**src/rtl/cordic_prerotate.sv**
```systemverilog
// CORDIC input stage: exact +/-90 degree pre-rotation into the convergence range,
// registered behind a valid/ready handshake with a two-entry skid buffer.
module cordic_prerotate #(
    parameter int unsigned DATA_OP_WIDTH = 18,
    parameter int unsigned FUNC_WIDTH    = 1
) (
    input  logic                            i_clk,
    input  logic                            i_rst_n,
    input  logic                            i_valid,
    output logic                            o_ready,
    input  logic [FUNC_WIDTH-1:0]           i_func,
    input  logic signed [DATA_OP_WIDTH-1:0] i_x,
    input  logic signed [DATA_OP_WIDTH-1:0] i_y,
    input  logic signed [DATA_OP_WIDTH-1:0] i_z,
    output logic                            o_valid,
    input  logic                            i_ready,
    output logic [FUNC_WIDTH-1:0]           o_func,
    output logic signed [DATA_OP_WIDTH-1:0] o_x,
    output logic signed [DATA_OP_WIDTH-1:0] o_y,
    output logic signed [DATA_OP_WIDTH-1:0] o_z,
    output logic [1:0]                      o_quad
);

    localparam int unsigned W = DATA_OP_WIDTH;
    localparam logic signed [W-1:0] HALF     = {2'b01, {(W-2){1'b0}}};
    localparam logic signed [W-1:0] NEG_HALF = {2'b11, {(W-2){1'b0}}};
    localparam logic signed [W-1:0] MIN_VAL  = {1'b1, {(W-1){1'b0}}};
    localparam logic signed [W-1:0] MAX_VAL  = {1'b0, {(W-1){1'b1}}};

    localparam logic [1:0] QUAD_NONE = 2'b00;
    localparam logic [1:0] QUAD_POS  = 2'b01;
    localparam logic [1:0] QUAD_NEG  = 2'b10;

    // Negation that maps the most negative code to the most positive one
    function automatic logic signed [W-1:0] sat_neg(input logic signed [W-1:0] v);
        return (v == MIN_VAL) ? MAX_VAL : W'(-v);
    endfunction

    logic signed [W-1:0]   fold_x_c, fold_y_c, fold_z_c;
    logic [1:0]            fold_quad_c;
    logic                  rot_pos_c, rot_neg_c;

    logic                  m_valid, s_valid, ready_q;
    logic signed [W-1:0]   m_x, m_y, m_z, s_x, s_y, s_z;
    logic [FUNC_WIDTH-1:0] m_func, s_func;
    logic [1:0]            m_quad, s_quad;

    logic                  xfer_in_c, m_free_c, s_valid_nxt_c;

    // Fold decision and the folded operand
    always_comb begin
        rot_pos_c = 1'b0;
        rot_neg_c = 1'b0;
        if (i_func == '0) begin
            if (i_z >= HALF)          rot_pos_c = 1'b1;
            else if (i_z < NEG_HALF)  rot_neg_c = 1'b1;
        end else if (i_x[W-1]) begin
            if (i_y[W-1]) rot_pos_c = 1'b1;
            else          rot_neg_c = 1'b1;
        end

        fold_x_c    = i_x;
        fold_y_c    = i_y;
        fold_z_c    = i_z;
        fold_quad_c = QUAD_NONE;
        if (rot_pos_c) begin
            fold_x_c    = sat_neg(i_y);
            fold_y_c    = i_x;
            fold_z_c    = W'(i_z - HALF);
            fold_quad_c = QUAD_POS;
        end else if (rot_neg_c) begin
            fold_x_c    = i_y;
            fold_y_c    = sat_neg(i_x);
            fold_z_c    = W'(i_z + HALF);
            fold_quad_c = QUAD_NEG;
        end
    end

    // Handshake qualifiers; ready is a flop so i_ready never reaches o_ready combinationally
    always_comb begin
        xfer_in_c     = i_valid && ready_q;
        m_free_c      = !m_valid || i_ready;
        s_valid_nxt_c = !m_free_c && (s_valid || xfer_in_c);
    end

    // Main and skid registers
    always_ff @(posedge i_clk) begin
        if (!i_rst_n) begin
            m_valid <= 1'b0;
            s_valid <= 1'b0;
            ready_q <= 1'b0;
            m_x     <= '0;
            m_y     <= '0;
            m_z     <= '0;
            m_func  <= '0;
            m_quad  <= '0;
            s_x     <= '0;
            s_y     <= '0;
            s_z     <= '0;
            s_func  <= '0;
            s_quad  <= '0;
        end else begin
            ready_q <= !s_valid_nxt_c;
            s_valid <= s_valid_nxt_c;
            if (m_free_c) begin
                if (s_valid) begin
                    m_valid <= 1'b1;
                    m_x     <= s_x;
                    m_y     <= s_y;
                    m_z     <= s_z;
                    m_func  <= s_func;
                    m_quad  <= s_quad;
                end else begin
                    m_valid <= xfer_in_c;
                    if (xfer_in_c) begin
                        m_x    <= fold_x_c;
                        m_y    <= fold_y_c;
                        m_z    <= fold_z_c;
                        m_func <= i_func;
                        m_quad <= fold_quad_c;
                    end
                end
            end else if (xfer_in_c) begin
                s_x    <= fold_x_c;
                s_y    <= fold_y_c;
                s_z    <= fold_z_c;
                s_func <= i_func;
                s_quad <= fold_quad_c;
            end
        end
    end

    assign o_ready = ready_q;
    assign o_valid = m_valid;
    assign o_x     = m_x;
    assign o_y     = m_y;
    assign o_z     = m_z;
    assign o_func  = m_func;
    assign o_quad  = m_quad;

endmodule

```
**config.mk**
```make
export PLATFORM = ihp-sg13g2
export DESIGN_NAME = cordic_prerotate
export DESIGN_NICKNAME = d
export VERILOG_FILES = /design/src/rtl/cordic_prerotate.sv
export SDC_FILE = /design/constraint.sdc
export NUM_CORES = 1
export LEC_CHECK = 0
export BUFFER_PORTS_ARGS = -buffer_cell sg13g2_buf_2
export CAP_MARGIN = 40
export CORE_UTILIZATION = 55
export CTS_CLUSTER_SIZE = 7
export DETAILED_ROUTE_END_ITERATION = 8
export GPL_TIMING_DRIVEN = 0
export MAX_ROUTING_LAYER = Metal4
export PLACE_DENSITY = 0.85
export SYNTH_ARGS = -nofsm -noshare
export SYNTH_HDL_FRONTEND = slang
export SYNTH_SLANG_ARGS = --single-unit
```
**constraint.sdc**
```tcl
create_clock -name i_clk -period 1.7 [get_ports i_clk]
set_input_delay 0.34 -clock i_clk [delete_from_list [all_inputs] [get_ports i_clk]]
set_output_delay 0.34 -clock i_clk [all_outputs]
set_load 0.01 [all_outputs]
```
==> impl_metrics.csv, run 1 <==
group,metric,value,unit
critical_path,cp_max_fo,8,
synthesis,avgSynthCellArea,14.5,um^2
job,drv_cap,0,
power_and_ir_drop,peakVddDrop,6.13,mV
power_and_ir_drop,cellPowerDensity,518,mW/mm^2
critical_path,critPathSlowestCell,"a22oi_1",
sta,layout_min_cycle_time,1.67,ns
sta,finalSetupViolCount,0,
cts,htree_levels,5,
critical_path,crit_buf_inv,7,
detailed_routing,drc,0,
critical_path,crit_chain,"buf_2 -> buf_1 -> buf_1 -> nand2b_1 -> o21ai_1 -> buf_1 -> buf_2 -> buf_4 -> buf_2 -> a22oi_1 -> a22oi_1 -> a21oi_1",
synthesis,synth_cell_type_count,31,
synthesis,synth_warnings,1,
cells_and_area,fill_cells,1023,
floorplan,start_util,56.6,%
synthesis,synth_area,0.0125,mm^2
status,outcome,"finished with violations",
detailed_routing,wire_per_inst,29.3,um
sta,drv_fanout,1,
sta,tightest_slew,0.400,ns
cells_and_area,register_area,0.00573,mm^2
sta,fmax,0.599,GHz
detailed_routing,vias_per_cell,6.34,
critical_path,cp_top_family,"buffers and inverters",
global_routing,grt_pass1_wl,54100,um
floorplan,tap_cells,0,
detailed_routing,antenna_left,0,
synthesis,synth-seq-cells,117,
critical_path,timing.reg2reg.setup_slack,0.09,ns
placement,place.port_buffers,112,
floorplan,ioPinCount,118,
critical_path,r2r_start,"o_valid",
sta,skew,0.00316,ns
floorplan,core_area,0.0221,mm^2
placement,hpwl,27600,um
critical_path,end_kind,"flop",
worst_hold_path,whs_endpoint,"s_z[2]",
critical_path,cp-start-kind,"primary input",
cts,cts_tree,"done",
worst_hold_path,worstHoldPathType,"primary input to flop",
power_and_ir_drop,leakage,454,nW
sta,finalMaxSlewViolations,0,
cts,clkTransAtPathRegs,0.02,ns
sta,hold_viol,0,
cells_and_area,area_delta_synth_final,32.2,%
critical_path,arrival,1.91,ns
critical_path,reg2reg_depth,10,
cells_and_area,most-common-layout-cells,"141 x buf_2, 119 x buf_1, 117 x dfrbpq_1, 117 x tiehi, 97 x a21oi_1",
cts,clock_sinks,117,
cts,root_buffer,"buf_8",
detailed_routing,wl,35900,um
cells_and_area,diodes,0,
global_routing,grt_usage,19.3,%
cells_and_area,nNetsFinal,1274,
floorplan,die_h,186,um
critical_path,worstReg2RegEnd,"o_z[13]",
placement,routabilityCongestion,0.697,
cells_and_area,post-route-util,74.8,%
cts,cts-hold-fix-buffers,0,
cts,insertion_delay,0.37,ns
synthesis,synth_ff_type,"dfrbpq_1",
global_routing,grt_pass1_vias,7612,
floorplan,dieArea,0.0346,mm^2
status,violations,"max-fanout violations",
worst_hold_path,hold_depth,3,
detailed_routing,dr_total_vias,7764,
cells_and_area,final_layout_size_suffix_gt1_share,16.4,%
floorplan,die-width,186,um
global_routing,grt_max_degree,17,
critical_path,path_class,"primary input to flop",
worst_hold_path,hp-start,"i_z[2]",
global_routing,gr-total-overflow,0,
critical_path,crit_path_max_incr_delay,0.18,ns
global_routing,antenna_found_initial,0,
placement,placed_area,0.0149,mm^2
floorplan,num_rows,39,
cells_and_area,final_area,0.0166,mm^2
critical_path,cp.depth,12,
sta,fin_crit_sh,98.3,%
detailed_routing,first_iter_violations,767,
cts,cts_buffer_depth,3,
synthesis,syn_inst,863,
cts,cts_buffers,49,
cells_and_area,multiInputGateArea,0.00605,mm^2
sta,relSlewSlack,84.0,%
detailed_routing,firstDrtPassIters,6,
critical_path,required,1.94,ns
synthesis,ys_seq_area_share,45.7,%
cells_and_area,final_common_cell,"buf_2",
==> metal layers <==
layer   routed length, um  vias to the layer above  GRT usage (%)
Metal4               3640                        0          0.883
Metal5                  0                        -              -
Metal1                  -                     3727              -
Metal3              15600                      521           21.3
Metal2              16600                     3516           35.2
==> kinds of logic (layout without fill, tap and decap cells) <==
kind of cell	after synthesis	in the layout	share of synthesized area, %
compound gates	239	239	18.6
xor+xnor	6	6	0.695
buf+inv	112	357	6.22
flops	117	117	45.7
mux	20	20	2.90
other cells	1	117	0.0579
simple gates	368	368	25.8
==> flip-flops by register name (all words and copies together), names as in the netlist <==
register	cells
s_quad	2
o_z	18
o_valid	1
s_y	18
s_z	18
o_ready	1
s_valid	1
s_func	1
o_y	18
s_x	18
o_quad	2
o_func	1
o_x	18
==> per-stage QoR <==
stage	hold WS [ns]	power, mW	setup TNS (ns)	worst slack (ns)	instances
after global routing	0.134	8.83	-0.0110	-0.00997	1224
final	0.151	8.59	0	0.0297	1224
after CTS	0.121	8.57	0	0.00562	1218
after floorplan	0.263	4.32	0	0.224	979
after global placement	0.275	4.59	-4.93	-0.255	1091
after detailed placement	0.281	4.64	-22.13	-0.530	1158
==> worst max-delay path by stage <==
stage / from / endpoint / slack (ns)
3_5_place_dp: i_func / o_x[16] / -0.53
4_1_cts: o_valid / o_x[9] / 0.006
5_1_grt: i_z[17] / o_y[9] / -0.01
6_report: i_z[17] / o_y[9] / 0.03
3_3_place_gp: i_y[1] / o_x[13] / -0.25
2_1_floorplan: i_y[11] / o_x[10] / 0.22
==> worst reg2reg max path, stage delays in order (launching register included) <==
cell and delay [ns]:
dfrbpq_1 0.17, nand2b_1 0.06, buf_1 0.12, buf_2 0.15, nor2b_1 0.14, buf_1 0.13, buf_2 0.17, buf_1 0.13
buf_1 0.20, nor2_1 0.08, nor3_1 0.12
==> power by group <==
group / switching [mW] / total [mW] / internal, mW
Combinational: 0.484 / 0.760 / 0.276
Sequential: 0.0359 / 3.91 / 3.87
Clock: 1.12 / 3.93 / 2.80
Total: 1.64 / 8.59 / 6.95
==> cell usage after synthesis (11+ instances only) <==
cell,number,area share [%]
nor4_1,13,1.1
buf_1,67,3.9
nand4_1,20,1.7
dfrbpq_1,117,46
nand2_1,84,4.9
a22oi_1,29,2.5
a21oi_1,97,7.0
buf_2,11,0.80
o21ai_1,88,6.4
inv_1,33,1.4
nor2_1,92,5.3
and2_1,16,1.2
nor2b_1,14,1.0
nor3_1,36,2.6
mux2_1,20,2.9
a221oi_1,15,1.7
nand3_1,49,3.5
==> area by class of cell <==
cell class,count,share of cell area [%]
Clock buffer,49,9.08
Inverter,33,1.08
Multi-Input combinational cell,633,36.5
Buffer,79,3.65
Tie cell,117,5.12
Timing Repair Buffer,185,9.63
Sequential cell,117,34.6
Clock inverter,11,0.361
==> what timing repair did <==
item	4_1_cts	5_1_grt
pin swaps	0	4
gates resized for setup	9	15
setup buffers	0	5
setup endpoints to repair	30	61
Power figures use the tool's default switching activity.
==> inputs of run 2 (changes only) <==
--- a/config.mk
+++ b/config.mk
@@ -7,12 +7,14 @@
 export LEC_CHECK = 0
 export BUFFER_PORTS_ARGS = -buffer_cell sg13g2_buf_2
 export CAP_MARGIN = 40
-export CORE_UTILIZATION = 55
+export CELL_PAD_IN_SITES_DETAIL_PLACEMENT = 1
+export CELL_PAD_IN_SITES_GLOBAL_PLACEMENT = 2
+export CORE_UTILIZATION = 37
 export CTS_CLUSTER_SIZE = 7
 export DETAILED_ROUTE_END_ITERATION = 8
 export GPL_TIMING_DRIVEN = 0
 export MAX_ROUTING_LAYER = Metal4
-export PLACE_DENSITY = 0.85
+export PLACE_DENSITY = 0.89
 export SYNTH_ARGS = -nofsm -noshare
 export SYNTH_HDL_FRONTEND = slang
 export SYNTH_SLANG_ARGS = --single-unit
==> run 2 against run 1 <==
Against the previous run:
- the run still ends with max-fanout violations unresolved
- via count is 3.1% lower
- sequential power barely moved
- largest cell class unchanged
- sequential share of layout area fell by 0.057 points
- die area up 39%
- core utilization is 25 points lower
- highest routed layer unchanged
- clock power grew 1%
==> impl_metrics.csv, run 2 (synthesis results as in run 1) <==
group,metric,value,unit
status,outcome,"finished with violations",
status,violations,"max-fanout violations",
global_routing,antenna_found_initial,0,
cells_and_area,diodes,0,
sta,skew,0.00649,ns
power_and_ir_drop,peakVddDrop,28.3,mV
placement,pre_cts_slack,-0.572,ns
placement,place.port_buffers,112,
critical_path,path_class,"primary input to flop",
detailed_routing,wl,40800,um
cells_and_area,area_delta_synth_final,32.4,%
floorplan,start_util,37.7,%
global_routing,grt_pass1_vias,7989,
cts,cts-hold-fix-buffers,0,
global_routing,use_metal3,18.0,%
sta,layout_min_cycle_time,1.64,ns
sta,finalMaxSlewViolations,0,
cells_and_area,final_layout_size_suffix_gt1_share,16.8,%
global_routing,grtUsagemetal2,27.3,%
floorplan,die-width,219,um
sta,setup_ws,0.0588,ns
floorplan,core_area,0.0333,mm^2
detailed_routing,first_iter_violations,499,
floorplan,ioPinCount,118,
critical_path,cp-start-kind,"primary input",
critical_path,arrival,1.89,ns
power_and_ir_drop,leakage,1010,nW
sta,tightest_slew,0.392,ns
job,drv_cap,0,
detailed_routing,dr_total_vias,7527,
worst_hold_path,worstHoldPathType,"primary input to flop",
floorplan,dieArea,0.0480,mm^2
detailed_routing,antenna_left,0,
critical_path,cp_max_fo,8,
cts,cts_tree,"done",
global_routing,grt_util_metal4,1.18,%
detailed_routing,drc,0,
critical_path,end_kind,"flop",
power_and_ir_drop,finalPower,8.66,mW
placement,routabilityCongestion,0.685,
global_routing,grt_max_degree,17,
cts,cts_buffer_depth,3,
cts,clkTransAtPathRegs,0.02,ns
cells_and_area,final_common_cell,"buf_2",
detailed_routing,vias_per_cell,6.13,
cts,htree_levels,5,
detailed_routing,wire_per_inst,33.2,um
cells_and_area,nNetsFinal,1278,
global_routing,grt_usage,15.7,%
sta,fmax,0.609,GHz
cts,cts_buffers,49,
global_routing,grt_pass1_wl,60100,um
global_routing,gr-total-overflow,0,
detailed_routing,firstDrtPassIters,5,
critical_path,required,1.95,ns
floorplan,num_rows,48,
sta,relSlewSlack,84.4,%
cells_and_area,most-common-layout-cells,"146 x buf_2, 117 x dfrbpq_1, 117 x tiehi",
global_routing,grt-busiest-layer,"Metal2",
cts,clock_sinks,117,
sta,drv_fanout,1,
placement,hpwl,32500,um
floorplan,die_h,219,um
sta,fin_crit_sh,96.5,%
sta,hold_viol,0,
cts,insertion_delay,0.38,ns
sta,finalSetupViolCount,0,
sta,rsz0062_at_grt,"no",
power_and_ir_drop,cellPowerDensity,522,mW/mm^2
floorplan,tap_cells,0,
cts,root_buffer,"buf_8",
## run 2: changes by cell type in the layout (fill, tap and decap cells not counted)
cell	previous run	this run
nor4_1	10	13
buf_4	4	7
nor4_2	6	3
buf_2	141	146
buf_1	119	115
## run 2: area by class of cell
type / count / area (um^2)
Clock buffer: 49 / 1500
Sequential cell: 117 / 5730
Multi-Input combinational cell: 633 / 6020
Inverter: 33 / 180
Clock inverter: 11 / 59.9
Buffer: 79 / 606
Tie cell: 117 / 849
Timing Repair Buffer: 189 / 1650
Fill cell: 2393 / 16700
## run 2: timing repair
action                                  CTS  global route
pin swaps                                 2             5
hold endpoints to repair                  0             0
setup buffers                             1             8
endpoints found under the setup margin   46            64
gates resized for setup                  11            19
## run 2: critical path, stage by stage
cell and delay (ns):
buf_2 0.07, buf_1 0.09, buf_1 0.17, nor2b_1 0.09, a22oi_1 0.10, buf_1 0.20
buf_1 0.20, buf_2 0.19, nor2_1 0.07, nor4_1 0.13, a21oi_1 0.12, a21oi_1 0.10
## run 2: worst paths after layout
| path | endpoint | cells past startpoint | start | slack [ns] |
|---|---|---|---|---|
| max | o_y[8] | 12 | i_z[17] | 0.06 |
| min | s_z[1] | 3 | i_z[1] | 0.14 |
| max reg2reg | s_y[15] | 9 | o_ready | 0.06 |
| min reg2reg | s_x[9] | 2 | s_x[9] | 0.29 |
## run 2: through the flow
step	hold WS, ns	cells	util [%]	TNS, ns	cell area (um^2)
after floorplan	0.263	979	-	0	13400
after global placement	0.276	1091	43.3	-9.99	14400
after detailed placement	0.282	1159	44.7	-27.92	14900
after CTS	0.119	1220	49.5	0	16500
after global routing	0.117	1228	49.9	0	16600
final	0.143	1228	49.9	0	16600
## run 2: metal layers
layer   wire [um]  vias up  part of all wire (%)
Metal1          -     3742                     -
Metal2      20100     3525                    49
Metal3      18200      260                    44
Metal4       2520        0                   6.2
Metal5          0        -                     0
## run 2: power by group
part | total, mW | internal (mW) | switching (mW)
logic | 0.778 | 0.280 | 0.498
clock network | 3.98 | 2.81 | 1.17
registers | 3.91 | 3.87 | 0.0371
total | 8.66 | 6.96 | 1.70
